### src/rtl/tidc_grant_ack_tracker.sv
// Issues TileLink Grants with a sink ID from the sink ID manager and retires them on GrantAck.
// States: IDLE wait for request | AREQ request ID | AWAIT wait for grant | SEND drive D channel
module tidc_grant_ack_tracker #(
    parameter int SINK_W = 3,
    parameter int SRC_W  = 4,
    parameter int ADDR_W = 32
) (
    input  logic              clk,
    input  logic              rst,
    input  logic              req_valid,
    output logic              req_ready,
    input  logic [SRC_W-1:0]  req_source,
    input  logic [1:0]        req_param,
    input  logic [ADDR_W-1:0] req_addr,
    output logic              alloc_req,
    input  logic              alloc_gnt,
    input  logic [SINK_W-1:0] alloc_sink_id,
    output logic              dealloc_req,
    output logic [SINK_W-1:0] dealloc_sink_id,
    output logic              d_valid,
    input  logic              d_ready,
    output logic [2:0]        d_opcode,
    output logic [1:0]        d_param,
    output logic [SRC_W-1:0]  d_source,
    output logic [SINK_W-1:0] d_sink,
    input  logic              e_valid,
    output logic              e_ready,
    input  logic [SINK_W-1:0] e_sink,
    output logic              done_valid,
    output logic [ADDR_W-1:0] done_addr,
    output logic [SRC_W-1:0]  done_source,
    output logic              err_bad_sink,
    output logic [SINK_W:0]   outstanding
);
    localparam int NENT = 1 << SINK_W;
    localparam logic [SINK_W:0] NENT_C = {1'b1, {SINK_W{1'b0}}};
    localparam logic [SINK_W:0] ONE    = {{SINK_W{1'b0}}, 1'b1};

    typedef enum logic [1:0] {IDLE, AREQ, AWAIT, SEND} state_t;
    state_t state;

    logic [SRC_W-1:0]  lat_source;
    logic [1:0]        lat_param;
    logic [ADDR_W-1:0] lat_addr;
    logic [NENT-1:0]   tbl_valid;
    logic [SRC_W-1:0]  tbl_source [NENT];
    logic [ADDR_W-1:0] tbl_addr   [NENT];
    logic              d_fire;
    logic              e_hit;
    logic [SINK_W:0]   out_nxt;

    assign d_fire  = d_valid && d_ready;
    assign e_hit   = e_valid && tbl_valid[e_sink];
    assign e_ready = 1'b1;

    always_comb begin
        out_nxt = outstanding;
        if (d_fire && !e_hit)
            out_nxt = outstanding + ONE;
        else if (!d_fire && e_hit)
            out_nxt = outstanding - ONE;
    end

    // alloc_req is decided on the edge entering AREQ from next-cycle occupancy, so it is a one-cycle pulse
    always_ff @(posedge clk or posedge rst) begin
        if (rst) begin
            state           <= IDLE;
            req_ready       <= 1'b0;
            alloc_req       <= 1'b0;
            lat_source      <= '0;
            lat_param       <= '0;
            lat_addr        <= '0;
            d_valid         <= 1'b0;
            d_opcode        <= '0;
            d_param         <= '0;
            d_source        <= '0;
            d_sink          <= '0;
            outstanding     <= '0;
            dealloc_req     <= 1'b0;
            dealloc_sink_id <= '0;
            done_valid      <= 1'b0;
            done_addr       <= '0;
            done_source     <= '0;
            err_bad_sink    <= 1'b0;
        end else begin
            case (state)
                IDLE: begin
                    if (req_valid && req_ready) begin
                        lat_source <= req_source;
                        lat_param  <= req_param;
                        lat_addr   <= req_addr;
                        req_ready  <= 1'b0;
                        alloc_req  <= (out_nxt < NENT_C);
                        state      <= AREQ;
                    end else begin
                        req_ready  <= 1'b1;
                    end
                end
                AREQ: begin
                    if (alloc_req) begin
                        alloc_req <= 1'b0;
                        state     <= AWAIT;
                    end else begin
                        alloc_req <= (out_nxt < NENT_C);
                    end
                end
                AWAIT: begin
                    if (alloc_gnt) begin
                        d_valid  <= 1'b1;
                        d_opcode <= 3'd4;
                        d_param  <= lat_param;
                        d_source <= lat_source;
                        d_sink   <= alloc_sink_id;
                        state    <= SEND;
                    end else begin
                        alloc_req <= (out_nxt < NENT_C);
                        state     <= AREQ;
                    end
                end
                SEND: begin
                    if (d_ready) begin
                        d_valid   <= 1'b0;
                        req_ready <= 1'b1;
                        state     <= IDLE;
                    end
                end
                default: state <= IDLE;
            endcase

            outstanding  <= out_nxt;
            dealloc_req  <= e_hit;
            done_valid   <= e_hit;
            err_bad_sink <= e_valid && !tbl_valid[e_sink];
            if (e_hit) begin
                dealloc_sink_id <= e_sink;
                done_addr       <= tbl_addr[e_sink];
                done_source     <= tbl_source[e_sink];
            end
        end
    end

    // Valid bit is sampled before the write, so an ack to the sink being granted this cycle misses
    always_ff @(posedge clk or posedge rst) begin
        if (rst) begin
            tbl_valid <= '0;
        end else begin
            if (d_fire)
                tbl_valid[d_sink] <= 1'b1;
            if (e_hit)
                tbl_valid[e_sink] <= 1'b0;
        end
    end

    always_ff @(posedge clk) begin
        if (d_fire) begin
            tbl_source[d_sink] <= lat_source;
            tbl_addr[d_sink]   <= lat_addr;
        end
    end
endmodule

### config.mk
export PLATFORM = asap7
export DESIGN_NAME = tidc_grant_ack_tracker
export DESIGN_NICKNAME = d
export VERILOG_FILES = /design/src/rtl/tidc_grant_ack_tracker.sv
export SDC_FILE = /design/constraint.sdc
export NUM_CORES = 1
export LEC_CHECK = 0
export BUFFER_PORTS_ARGS = -buffer_cell BUFx2_ASAP7_75t_R
export CAP_MARGIN = 40
export CELL_PAD_IN_SITES_DETAIL_PLACEMENT = 1
export CELL_PAD_IN_SITES_GLOBAL_PLACEMENT = 1
export CORE_MARGIN = 1.5
export CORE_UTILIZATION = 36
export CORNER = TC
export CTS_CLUSTER_DIAMETER = 30
export DETAILED_ROUTE_END_ITERATION = 8
export PLACE_DENSITY_LB_ADDON = 0.1
export SLEW_MARGIN = 20
export SYNTH_ARGS = -nofsm -noshare
export SYNTH_HDL_FRONTEND = slang
export SYNTH_SLANG_ARGS = --single-unit
export TNS_END_PERCENT = 100
### constraint.sdc
# times in ps, capacitances in fF
create_clock -name clk -period 300 [get_ports clk]
set_clock_uncertainty 10 [all_clocks]
set_input_delay 30 -clock clk [delete_from_list [all_inputs] [get_ports clk]]
set_output_delay 30 -clock clk [all_outputs]
set_load 1 [all_outputs]
Word level (Yosys, flattened, before mapping):

Memory sizes are Yosys's and may differ from the RTL's. A register that Yosys moved wholly into a read port is not among the register bits.
Cells that the tools add are included.

* register bits after elaboration: 70
* memory bits (writable): 288
* bits of input ports: 50
* word-level logic and storage cells: 84
* memories kept: 2

* add/sub/neg operators: 2
* $lt $le $gt $ge: 5
* equal/unequal tests: 8
* mux-type cells: 27
* bitwise logic cells: 3
* reduce and logical (&&, ||, !) cells: 21

Memories
* tbl_addr: depth 8, width 32, read ports 1, clocked after memory_dff 1, wr ports 1, RTL line 47 `logic [ADDR_W-1:0] tbl_addr [NENT];`
* tbl_source: depth 8, width 4, read ports 1, clocked after memory_dff 1, wr ports 1, RTL line 46 `logic [SRC_W-1:0] tbl_source [NENT];`

Operators by type and width (count)
* two-way mux 8 bit: 2
* two-way mux 1 bit: 12
* inequality test 2 bit (second input constant): 5
* AND reduction 3 bit: 3
* bitwise AND 8 bit: 1
* logical AND 1 bit: 8
* < comparator 3 x 4 -> 1 bit (second input constant): 2
* two-way mux 2 bit: 4
* two-way mux 4 bit: 2
* inverter 8 bit: 1
* OR 8 bit: 1
* one-hot mux 2 bit (4 select lines): 1
* demux 1 bit (select 3 bit): 2
* greater-or-equal comparator 3 x 1 -> 1 bit (second input constant): 2
* AND reduction 2 bit: 3
* adder 4 x 1 -> 4 bit (second input constant): 1
* == test 2 bit (second input constant): 2
* < comparator 4 bit (second input constant): 1
* one-hot mux 1 bit (2 select lines): 2
* nonzero test 2 bit: 2
* subtractor 4 x 1 -> 4 bit (second input constant): 1
* binary-select mux 1 bit (select 3 bit): 1
* zero test 1 bit: 3
* one-hot mux 1 bit (3 select lines): 1
* other kinds (3): 3

Logic depth before layout (Yosys ltp):

Gate-level depths: netlist of run 1.

* depth after elaboration: 9
* depth in mapped cells: 10
* mapped depth without buffers: 8

Least setup slack after synthesis of run 1:

No wires, ideal clock.

* kind: register to register
* start: register d_sink[2]
* end: register tbl_valid[7]
* library setup time: 25.9 ps
* arrival time: 269.7 ps
* data required time: 264.1 ps
* slack: -5.6 ps
* cell stages (with the launch flop): 7
* clock period less this slack: 305.6 ps
* path through: DFFASRHQNx1 -> INVx1 -> AND3x1 -> BUFx2 -> NAND2x1 -> BUFx2 -> AOI21x1

* cells in the longest elaborated chain, start to end: 8

RTL lines
* from (decl): RTL line 25 `output logic [SINK_W-1:0] d_sink,`
* from (signal assigned): RTL line 113 `d_sink <= alloc_sink_id;`
* < comparator 3 x 4 -> 1 bit (implied by the code) / greater-or-equal comparator 3 x 1 -> 1 bit (equally long branches): RTL line 148 `tbl_valid[d_sink] <= 1'b1;`
* logical AND 1 bit (implied by the code): RTL line 148
* two-way mux 1 bit (implied by the code): RTL line 148
* demux 1 bit (select 3 bit) *: RTL line 148
* OR 8 bit (no source line) *
* two-way mux 8 bit *: RTL line 147 `if (d_fire)`
* bitwise AND 8 bit (no source line)
* two-way mux 8 bit *: RTL line 149 `if (e_hit)`
* to (signal assigned): RTL line 145 `tbl_valid <= '0;`
* to (signal, indexed assignment): RTL line 148
* to (signal, indexed assignment): RTL line 150 `tbl_valid[e_sink] <= 1'b0;`
* to (decl): RTL line 45 `logic [NENT-1:0] tbl_valid;`

Mark *: on every way between the ends. The rest lies on a longest branch, timed or not.
A chain may end at the register's enable or synchronous reset.

Final worst setup path of run 1:

* start: register req_ready
* end: register lat_addr[5]

* cells in the longest elaborated chain, start to end: 2

RTL lines
* from (decl): RTL line 11 `output logic req_ready,`
* from (signal assigned): RTL line 68 `req_ready <= 1'b0;`
* from (signal assigned): RTL line 92 `req_ready <= 1'b0;`
* from (signal assigned): RTL line 96 `req_ready <= 1'b1;`
* logical AND 1 bit: RTL line 88 `if (req_valid && req_ready) begin`
* AND reduction 2 bit (no source line)
* to (signal assigned): RTL line 91 `lat_addr <= req_addr;`
* to (decl): RTL line 44 `logic [ADDR_W-1:0] lat_addr;`

Every way passes these cells.

==> out/qor.csv, run 1 <==
metric;value;unit
Compound-Gate Fraction of Synth Area;24.0;%
P_int;4.70;mW
diodes inserted;0;
Die Height;30.1;um
M4 Usage GRT;1.49;%
GP Congestion;0.538;
post-synthesis xor/xnor area fraction;0.242;%
Placed Area;282;sq um
Yosys cell types;30;
most frequent cells in the layout;338 x NAND2x1, 304 x BUFx2, 288 x DFFHQNx1, 236 x OA21x2, 216 x INVx1;
VDD IR max;0.00749;V
register bit total from synthesis;394;
Global Route Usage Sum;8.61;%
Remaining Overflow, GRT;0;
asr flop ratio synth;26.9;%
Avg Inst Size Synth;0.133;sq um
layout net count;2381;
Starting DRT DRC Count;382;
final WL;6650;um
post-route ant nets;0;
CTS Root Buffer Type;BUFx8;
fmax;3290;MHz
synthesized area;265;sq um
Worst Reg-to-Reg Cells;7;
number of cells on the critical path;7;
CP bufs+invs;3;
slowest stage delay, CP;67;ps
Startpoint Class;flip-flop;
kind of critical path;flip-flop to flip-flop;
first-pass GRT wire length;9910;um
Die X;30.1;um
min Tclk post-route;304;ps
largest family of logic cells by synthesized area;compound AO/OA/AOI/OAI gates;
M4 wire len;345;um
area of the core;732;sq um
Rows;100;
Simple-Gate Fraction of Synth Area;20.2;%
Final Hold Vio Count;0;
clock share of power;17.4;%
R2R setup slack;-4;ps
CP max-delay cell;DFFASRHQNx1;
P&R area growth vs syn;15.9;%
Switching Fraction;30.8;%
via count;18400;
commonest non-fill, non-tap cell in the layout;NAND2x1;
Reg area;124;sq um
CTS tree;built;
M2 Use GR;21.1;%
Max Cap Viol;0;
M3 Resource Use GR;18.0;%
clock transition at the registers of the reported paths;17;ps
M3 Wirelength;3220;um
outcome;finished with violations;
DR pass1 iterations;4;
leakage power;270;nW
critical path endpoint category;flip-flop;
I/O pins;112;
RSZ-0062 raised after global routing;yes;
worst slew pin tran;155;ps
vias in the first global route;17700;
ys flop type;DFFHQNx1;
crit share post-route;101;%
Die Footprint;908;sq um
H-tree levels;1;
DRC;0;
Routed WL per cell;2.56;um
M2 WL;2950;um
adder-cell share of the synthesized area;0;%
cts bufs inserted;24;
PD cells;22100;nW/um^2
delay-heaviest family, CP;simple AND/OR/NAND/NOR gates;
global route hottest layer;M2;
power share of the sequential group;50.9;%
multi-input logic area;118;sq um
Syn Inst Count;1995;
failing checks;negative setup slack;
setup_tns;-14.6;ps
Crit path top cell by count;NAND2x2;
Worst Path Arrival;368;ps
final setup fails;8;
Slew Limit Fails;0;
HP Class;primary input to async pin;
clock buffer depth;3;
dpl hpwl;4060;um
Skew-Pair Late Insertion Delay;96;ps
net switching power;2.10;mW
sequential area share after synthesis;46.9;%
Comb pwr share;31.8;%
I/O Buffers;108;
Critical Path RT;365;ps
initial core utilization;36.2;%
Fill cells;4478;
DR vias/cell;7.10;
PnR worst setup slack;-3.52;ps
largest net degree at the start of global routing;60;
Slew HR;51.6;%
# clock sinks;394;
share of layout cells above drive strength 1;40.6;%
crit-path max FO;44;
Final Cell Area;307;sq um
Synth warnings;1;
CP Cell Sequence;INVx1 > AND3x2 > NAND2x2 > BUFx24 > NAND2x2 > OA21x2 > BUFx2;
==> synth_stat cells (all sizes together), types with 2 or more instances <==
cell type | count | share of area (%)
AND2 | 115 | 3.8
AND5 | 2 | 0.088
XNOR2 | 4 | 0.24
NAND2 | 349 | 12
BUF | 183 | 5.1
AO21 | 43 | 1.4
NOR2 | 7 | 0.23
DFFASRHQN | 106 | 15
AND3 | 52 | 1.7
AND4 | 3 | 0.12
OA21 | 236 | 9.1
INV | 219 | 3.6
AOI21 | 149 | 6.6
DFFHQN | 288 | 32
OR4 | 3 | 0.12
OA211 | 146 | 6.4
OR3 | 76 | 2.5
AO32 | 4 | 0.18
OR2 | 3 | 0.099
==> power by group through the flow <==
stage / Combinational, mW / Sequential [mW] / Clock (mW)
after floorplan: 1.86 / 3.25 / 0
after global placement: 1.98 / 3.51 / 0
after detailed placement: 2.00 / 3.52 / 0
after CTS: 2.14 / 3.47 / 1.20
after global routing: 2.29 / 3.51 / 1.25
final: 2.16 / 3.46 / 1.18
==> repair_timing <==
| action | CTS | global route |
|---|---|---|
| setup buffers | 0 | 4 |
| endpoints found under the hold margin | 127 | 0 |
| gates resized for setup | 0 | 19 |
| hold buffers | 191 | 0 |
| setup endpoints to repair | 0 | 84 |
==> stage by stage <==
stage / setup WS (ps) / instances / power, mW / hold WS (ps) / utilization, %
6_report: -3.52 / 2598 / 6.80 / 9.78 / 42.0
5_1_grt: -15.7 / 2598 / 7.05 / 6.10 / 42.0
4_1_cts: 1.22 / 2592 / 6.81 / 2.34 / 41.7
3_5_place_dp: -9.86 / 2359 / 5.52 / 43.7 / 38.5
3_3_place_gp: -4.91 / 2359 / 5.49 / 43.2 / 38.5
2_1_floorplan: -1.23 / 2102 / 5.11 / 21.6 / -
==> tightest hold or removal path, cell delays in order <==
cell	delay [ps]
BUFx2	15
BUFx2	17
BUFx2	17
BUFx2	19
INVx3	15
BUFx6f	31
==> sequential cells by signal (all words and copies together) (netlist names), 2 cells and up <==
register	flops
tbl_valid	8
done_source	4
d_sink	3
tbl_source	32
lat_addr	32
done_addr	32
lat_param	2
outstanding	4
lat_source	4
d_param	2
dealloc_sink_id	3
state	2
tbl_addr	256
d_source	4
==> layer usage <==
| metal | part of all wire [%] | vias to the layer above |
|---|---|---|
| M3 | 49 | 623 |
| M7 | 0 | - |
| M2 | 44 | 10700 |
| M6 | 0 | 0 |
| M4 | 5.2 | 99 |
| M1 | - | 7048 |
| M5 | 1.9 | 0 |
==> layout make-up <==
type	count	area share, %
sequential	394	40.4
inverter	219	3.14
clock buffer	38	2.95
multi-input combinational	1197	38.6
clock inverter	4	0.0997
timing repair buffer	386	10.9
tie	109	1.55
tap	251	2.38
==> worst paths after layout <==
check                           startpoint              end
max in group asynchronous              rst     done_addr[1]
hold / removal                         rst    done_addr[26]
setup reg to reg                 req_ready      lat_addr[5]
min in group clk                   d_ready         state[1]
hold reg to reg            tbl_addr[3][28]  tbl_addr[3][28]
setup / recovery                 req_ready      lat_addr[5]
==> cell families (layout without fill, tap and decap cells) <==
family / count (synthesis) / count (layout)
DFF: 394 / 394
buffers and inverters: 402 / 647
xor gates and xnor gates: 4 / 4
and+or+nand+nor: 610 / 610
AOI/OAI and AO/OA: 583 / 583
other: 2 / 109
(Power assumes the default switching activity.)
==> run 2, diff against run 1 <==
clock period = 358 ps   (was 300 ps; I/O delays follow)
==> out/qor.csv, run 2 (same netlist as run 1, synthesis figures left out) <==
metric;value;unit;change
I/O Buffers;108;;unchanged
VDD IR max;0.00586;V;-22%
largest net degree at the start of global routing;85;;+42%
first-pass GRT wire length;9760;um;-1.5%
Die Height;30.1;um;unchanged
Startpoint Class;flip-flop;;
M4 wire len;355;um;+2.9%
final core occ;41.1;%;-0.88 points
R2R setup slack;20;ps;+24 ps
M3 Wirelength;3090;um;-4.1%
Final Cell Area;301;sq um;-2.1%
clock transition at the registers of the reported paths;20;ps;+3 ps
CTS tree;built;;
Remaining Overflow, GRT;0;;unchanged
PnR worst setup slack;20.2;ps;+23.8 ps
via count;18200;;-1.6%
Critical path origin;tbl_valid[1];;
commonest non-fill, non-tap cell in the layout;NAND2x1;;
crit-path max FO;37;;-16%
area of the core;732;sq um;unchanged
initial core utilization;36.2;%;unchanged
Slew HR;31.9;%;-20 points
reg2reg end;tbl_valid[6];;
Routed WL per cell;2.54;um;-0.88%
Die Footprint;908;sq um;unchanged
GP Congestion;0.521;;-3.1%
RR Startpoint;tbl_valid[1];;
clock buffer depth;3;;unchanged
Starting DRT DRC Count;260;;-32%
H-tree levels;1;;unchanged
dpl hpwl;3720;um;-8.2%
worst slew pin tran;218;ps;+62.8 ps
Final Hold Vio Count;0;;unchanged
diodes inserted;0;;unchanged
post-route ant nets;0;;unchanged
Worst Reg-to-Reg Cells;10;;+3
DR vias/cell;7.12;;+0.24%
Skew-Pair Late Insertion Delay;97;ps;about the same
DRC;0;;unchanged
Critical Path RT;425;ps;+60 ps
PD cells;18800;nW/um^2;-15%
layout net count;2332;;-2.1%
cts bufs inserted;24;;unchanged
final setup fails;0;;-8
kind of critical path;flip-flop to flip-flop;;
Critical Path Sink;tbl_valid[6];;
Fill cells;4490;;+0.27%
most frequent cells in the layout;349 x NAND2x1, 297 x BUFx2, 288 x DFFHQNx1, 236 x OA21x2, 216 x INVx1;;
Die X;30.1;um;unchanged
final WL;6470;um;-2.7%
HP Start;req_valid;;
# clock sinks;394;;unchanged
largest register by flop count;tbl_addr;;
RSZ-0062 raised after global routing;no;;
Slew Limit Fails;0;;unchanged
P&R area growth vs syn;13.5;%;
CTS Root Buffer Type;BUFx8;;
critical path endpoint category;flip-flop;;
crit share post-route;94.3;%;-6.8 points
min Tclk post-route;338;ps;+34.2 ps
Global Route Usage Sum;8.48;%;-0.13 points
setup_tns;0;ps;+14.6 ps
Place WS;31.3;ps;+41.2 ps
outcome;completed;;
post-CTS setup buffers;0;;unchanged
I/O pins;112;;unchanged
Max Cap Viol;0;;unchanged
DR pass1 iterations;4;;unchanged
Worst Path Arrival;405;ps;+36 ps
share of layout cells above drive strength 1;38.8;%;-1.8 points
Placed Area;277;sq um;-1.7%
vias in the first global route;17300;;-1.8%
HP Class;primary input to flip-flop;;
fmax;2960;MHz;-10%
max FFs per register;256;;unchanged
leakage power;257;nW;-4.7%
M2 WL;2930;um;-0.85%
Rows;100;;unchanged
-- run 2: cell types whose count changed in the layout (fill, tap and decap cells not counted), moves of 6 or more --
cell | previous run | this run
BUFx6f | 26 | 20
BUFx3 | 48 | 23
BUFx2 | 304 | 297
NAND2x2 | 11 | 0
NAND2x1 | 338 | 349
-- run 2: what timing repair did --
item / 4_1_cts / 5_1_grt
gates resized for setup: 0 / 1
hold buffers: 182 / 1
endpoints found under the setup margin: 0 / 1
hold endpoints to repair: 92 / 1
-- run 2: metal layers --
layer | GRT usage, % | part of all wire, % | vias to the layer above
M1 | - | - | 6951
M2 | 21.2 | 45 | 10600
M3 | 17.3 | 48 | 551
M4 | 1.69 | 5.5 | 82
M5 | 0.973 | 1.4 | 0
M6 | 0 | 0 | 0
M7 | 0 | 0 | -
-- run 2: layout make-up --
class	count	area, sq um	share of cell area, %
multi-input combinational	1197	118	39.2
tie	109	4.77	1.59
inverter	219	9.64	3.21
timing repair buffer	337	27.1	9.01
tap	251	7.32	2.43
clock buffer	41	9.81	3.26
clock inverter	2	0.131	0.0436
sequential	394	124	41.3
-- run 2: worst min path at each step --
stage | depth (start not counted) | endpoint | slack (ps)
floorplan | 1 | err_bad_sink | 27
detailed placement | 1 | tbl_addr[1][28] | 44
global placement | 1 | tbl_addr[3][5] | 43
CTS | 5 | alloc_req | 0.2
global route | 5 | lat_addr[14] | 0.8
finish | 5 | alloc_req | 2
-- run 2: worst max-delay path: stages (launching register included) --
cell and delay [ps]:
DFFASRHQNx1 62, NAND2x1 11, OA211x2 39, NOR2x1 18, AO21x2 33, BUFx24 33, NOR2x2 23, AO32x1 41
BUFx2 19, INVx1 8, BUFx2 17
-- run 2: power breakdown --
group / switching (mW) / internal [mW] / total, mW
combinational: 0.766 / 0.965 / 1.73
sequential: 0.498 / 2.40 / 2.90
clock: 0.468 / 0.565 / 1.03
-- run 2: stage by stage --
step,power (mW),std cells,hold WS [ps]
after floorplan,4.28,2102,27.4
after global placement,4.56,2324,43.2
after detailed placement,4.58,2324,43.7
after CTS,5.71,2549,0.157
after global routing,5.87,2550,0.763
final,5.66,2550,1.52
==> run 3, diff against run 2 <==
CORE_UTILIZATION = 31   (was 36)
SLEW_MARGIN = unset   (was 20)
==> out/qor.csv, run 3 (same netlist as run 1, synthesis figures left out) <==
metric;value;unit;change
outcome;completed;;
Die Height;32.2;um;+7.0%
Crit path top cell by count;INVx1;;
Reg area;124;sq um;unchanged
VDD IR max;0.00554;V;-5.4%
H-tree levels;1;;unchanged
I/O Buffers;108;;unchanged
kind of critical path;flip-flop to flip-flop;;
PD cells;18700;nW/um^2;-0.49%
worst slew pin tran;223;ps;+5.26 ps
Tot Pwr;5.66;mW;-0.15%
Fill cells;4885;;+8.8%
final WL;6810;um;+5.4%
leakage power;258;nW;+0.52%
Slew HR;30.3;%;-1.6 points
critical path endpoint category;flip-flop;;
I/O pins;112;;unchanged
M4 wire len;342;um;-3.7%
setup_tns;0;ps;unchanged
Critical path origin;d_valid;;
initial core utilization;31.4;%;-4.8 points
GP Congestion;0.525;;+0.75%
Final Hold Vio Count;0;;unchanged
cts bufs inserted;25;;+4.2%
share of layout cells above drive strength 1;38.7;%;about the same
Skew-Pair Late Insertion Delay;98;ps;about the same
slowest stage delay, CP;65;ps;+3 ps
M3 Wirelength;3210;um;+3.8%
CP max-delay cell;DFFASRHQNx1;;
via count;18200;;+0.31%
DR pass1 iterations;3;;-1
largest register by flop count;tbl_addr;;
Remaining Overflow, GRT;0;;unchanged
dpl hpwl;3810;um;+2.5%
CP bufs+invs;4;;unchanged
delay-heaviest family, CP;buffers and inverters;;
Critical Path RT;428;ps;+4 ps
# clock sinks;394;;unchanged
CP Cell Sequence;INVx1 > AND2x2 > NAND2x1 > OR3x1 > BUFx6f > AO32x1 > BUFx2 > INVx1;;
final setup fails;0;;unchanged
post-CTS setup buffers;0;;unchanged
Worst Path Arrival;401;ps;-4 ps
RR Startpoint;d_valid;;
largest net degree at the start of global routing;111;;+31%
vias in the first global route;17200;;-0.63%
DRC;0;;unchanged
multi-input logic area;118;sq um;about the same
RSZ-0062 raised after global routing;no;;
M2 WL;3140;um;+7.4%
commonest non-fill, non-tap cell in the layout;NAND2x1;;
Die Footprint;1040;sq um;+14%
layout net count;2332;;unchanged
first-pass GRT wire length;10100;um;+3.2%
P&R area growth vs syn;13.9;%;
post-route ant nets;0;;unchanged
Final Non-Filler Cells;2568;;+0.71%
area of the core;844;sq um;+15%
diodes inserted;0;;unchanged
Slew Limit Fails;0;;unchanged
Die X;32.2;um;+7.0%
placed insts;2338;;+0.60%
CTS Root Buffer Type;BUFx8;;
crit share post-route;92.3;%;-2.0 points
Max Cap Viol;0;;unchanged
Routed WL per cell;2.65;um;+4.6%
most frequent cells in the layout;349 x NAND2x1, 298 x BUFx2, 288 x DFFHQNx1, 236 x OA21x2, 216 x INVx1;;
max FFs per register;256;;unchanged
Starting DRT DRC Count;235;;-9.6%
DR vias/cell;7.09;;-0.39%
CTS tree;built;;
fmax;3030;MHz;+2.2%
Global Route Usage Sum;7.72;%;-0.76 points
clock transition at the registers of the reported paths;16;ps;-4 ps
crit-path max FO;37;;unchanged
HP Class;primary input to async pin;;
min Tclk post-route;331;ps;-7.24 ps
clock buffer depth;3;;unchanged
Rows;107;;+7.0%
Startpoint Class;flip-flop;;
[run 3: cell count changes in the layout (fill, tap and decap cells not counted), moves of 2 or more]
cell	change
INVx3	+4
BUFx10	-2
BUFx4f	+2
BUFx6f	-4
BUFx24	+2
BUFx3	-2
[run 3: worst paths after layout]
kind / slack [ps] / cells after the start / end
worst max-delay path: 27 / 8 / tbl_valid[1]
worst min-delay path: 5 / 5 / d_valid
worst max register to register: 27 / 8 / tbl_valid[1]
worst min register to register: 43 / 1 / tbl_addr[3][3]
max in group asynchronous: 265 / 5 / d_param[1]
min in group clk: 6 / 5 / tbl_valid[7]
[run 3: report_power, final]
part | switching (mW) | internal, mW | total, mW
registers | 0.502 | 2.40 | 2.90
clock network | 0.486 | 0.527 | 1.01
logic | 0.769 | 0.971 | 1.74
[run 3: worst reg2reg max path, stage by stage, from the launching register on]
cell	delay, ps
DFFASRHQNx1	65
INVx1	25
AND2x2	38
NAND2x1	21
OR3x1	35
BUFx6f	41
AO32x1	52
BUFx2	20
INVx1	8
[run 3: final cells by class]
class | instances | share of cell area (%)
inverter | 219 | 3.19
tie | 109 | 1.58
timing repair buffer | 336 | 9.21
clock inverter | 6 | 0.237
sequential | 394 | 41.2
multi-input combinational | 1197 | 39.0
tap | 268 | 2.59
clock buffer | 39 | 3.02
[run 3: metrics by stage]
step / util, % / area [sq um] / hold WS [ps] / setup WS (ps)
after CTS: 35.7 / 302 / 0.145 / 24.5
after detailed placement: 33.0 / 278 / 43.7 / 30.2
after global routing: 35.7 / 302 / 0.966 / 13.4
after floorplan: - / 270 / 27.4 / 29.9
after global placement: 33.0 / 278 / 43.1 / 33.9
final: 35.7 / 302 / 4.80 / 27.5
[run 3: routing by layer]
layer,vias up,part of all wire [%],global-route usage [%]
M1,6952,-,-
M2,10600,46,19.4
M3,529,47,15.7
M4,89,5.0,1.35
M5,0,1.8,0.904
M6,0,0,0
M7,-,0,0
[run 3: repair_timing]
item                       in CTS  in global routing
hold buffers                  184                  1
resized for setup               0                  0
setup endpoints to repair       0                  0
hold endpoints to repair       85                  1
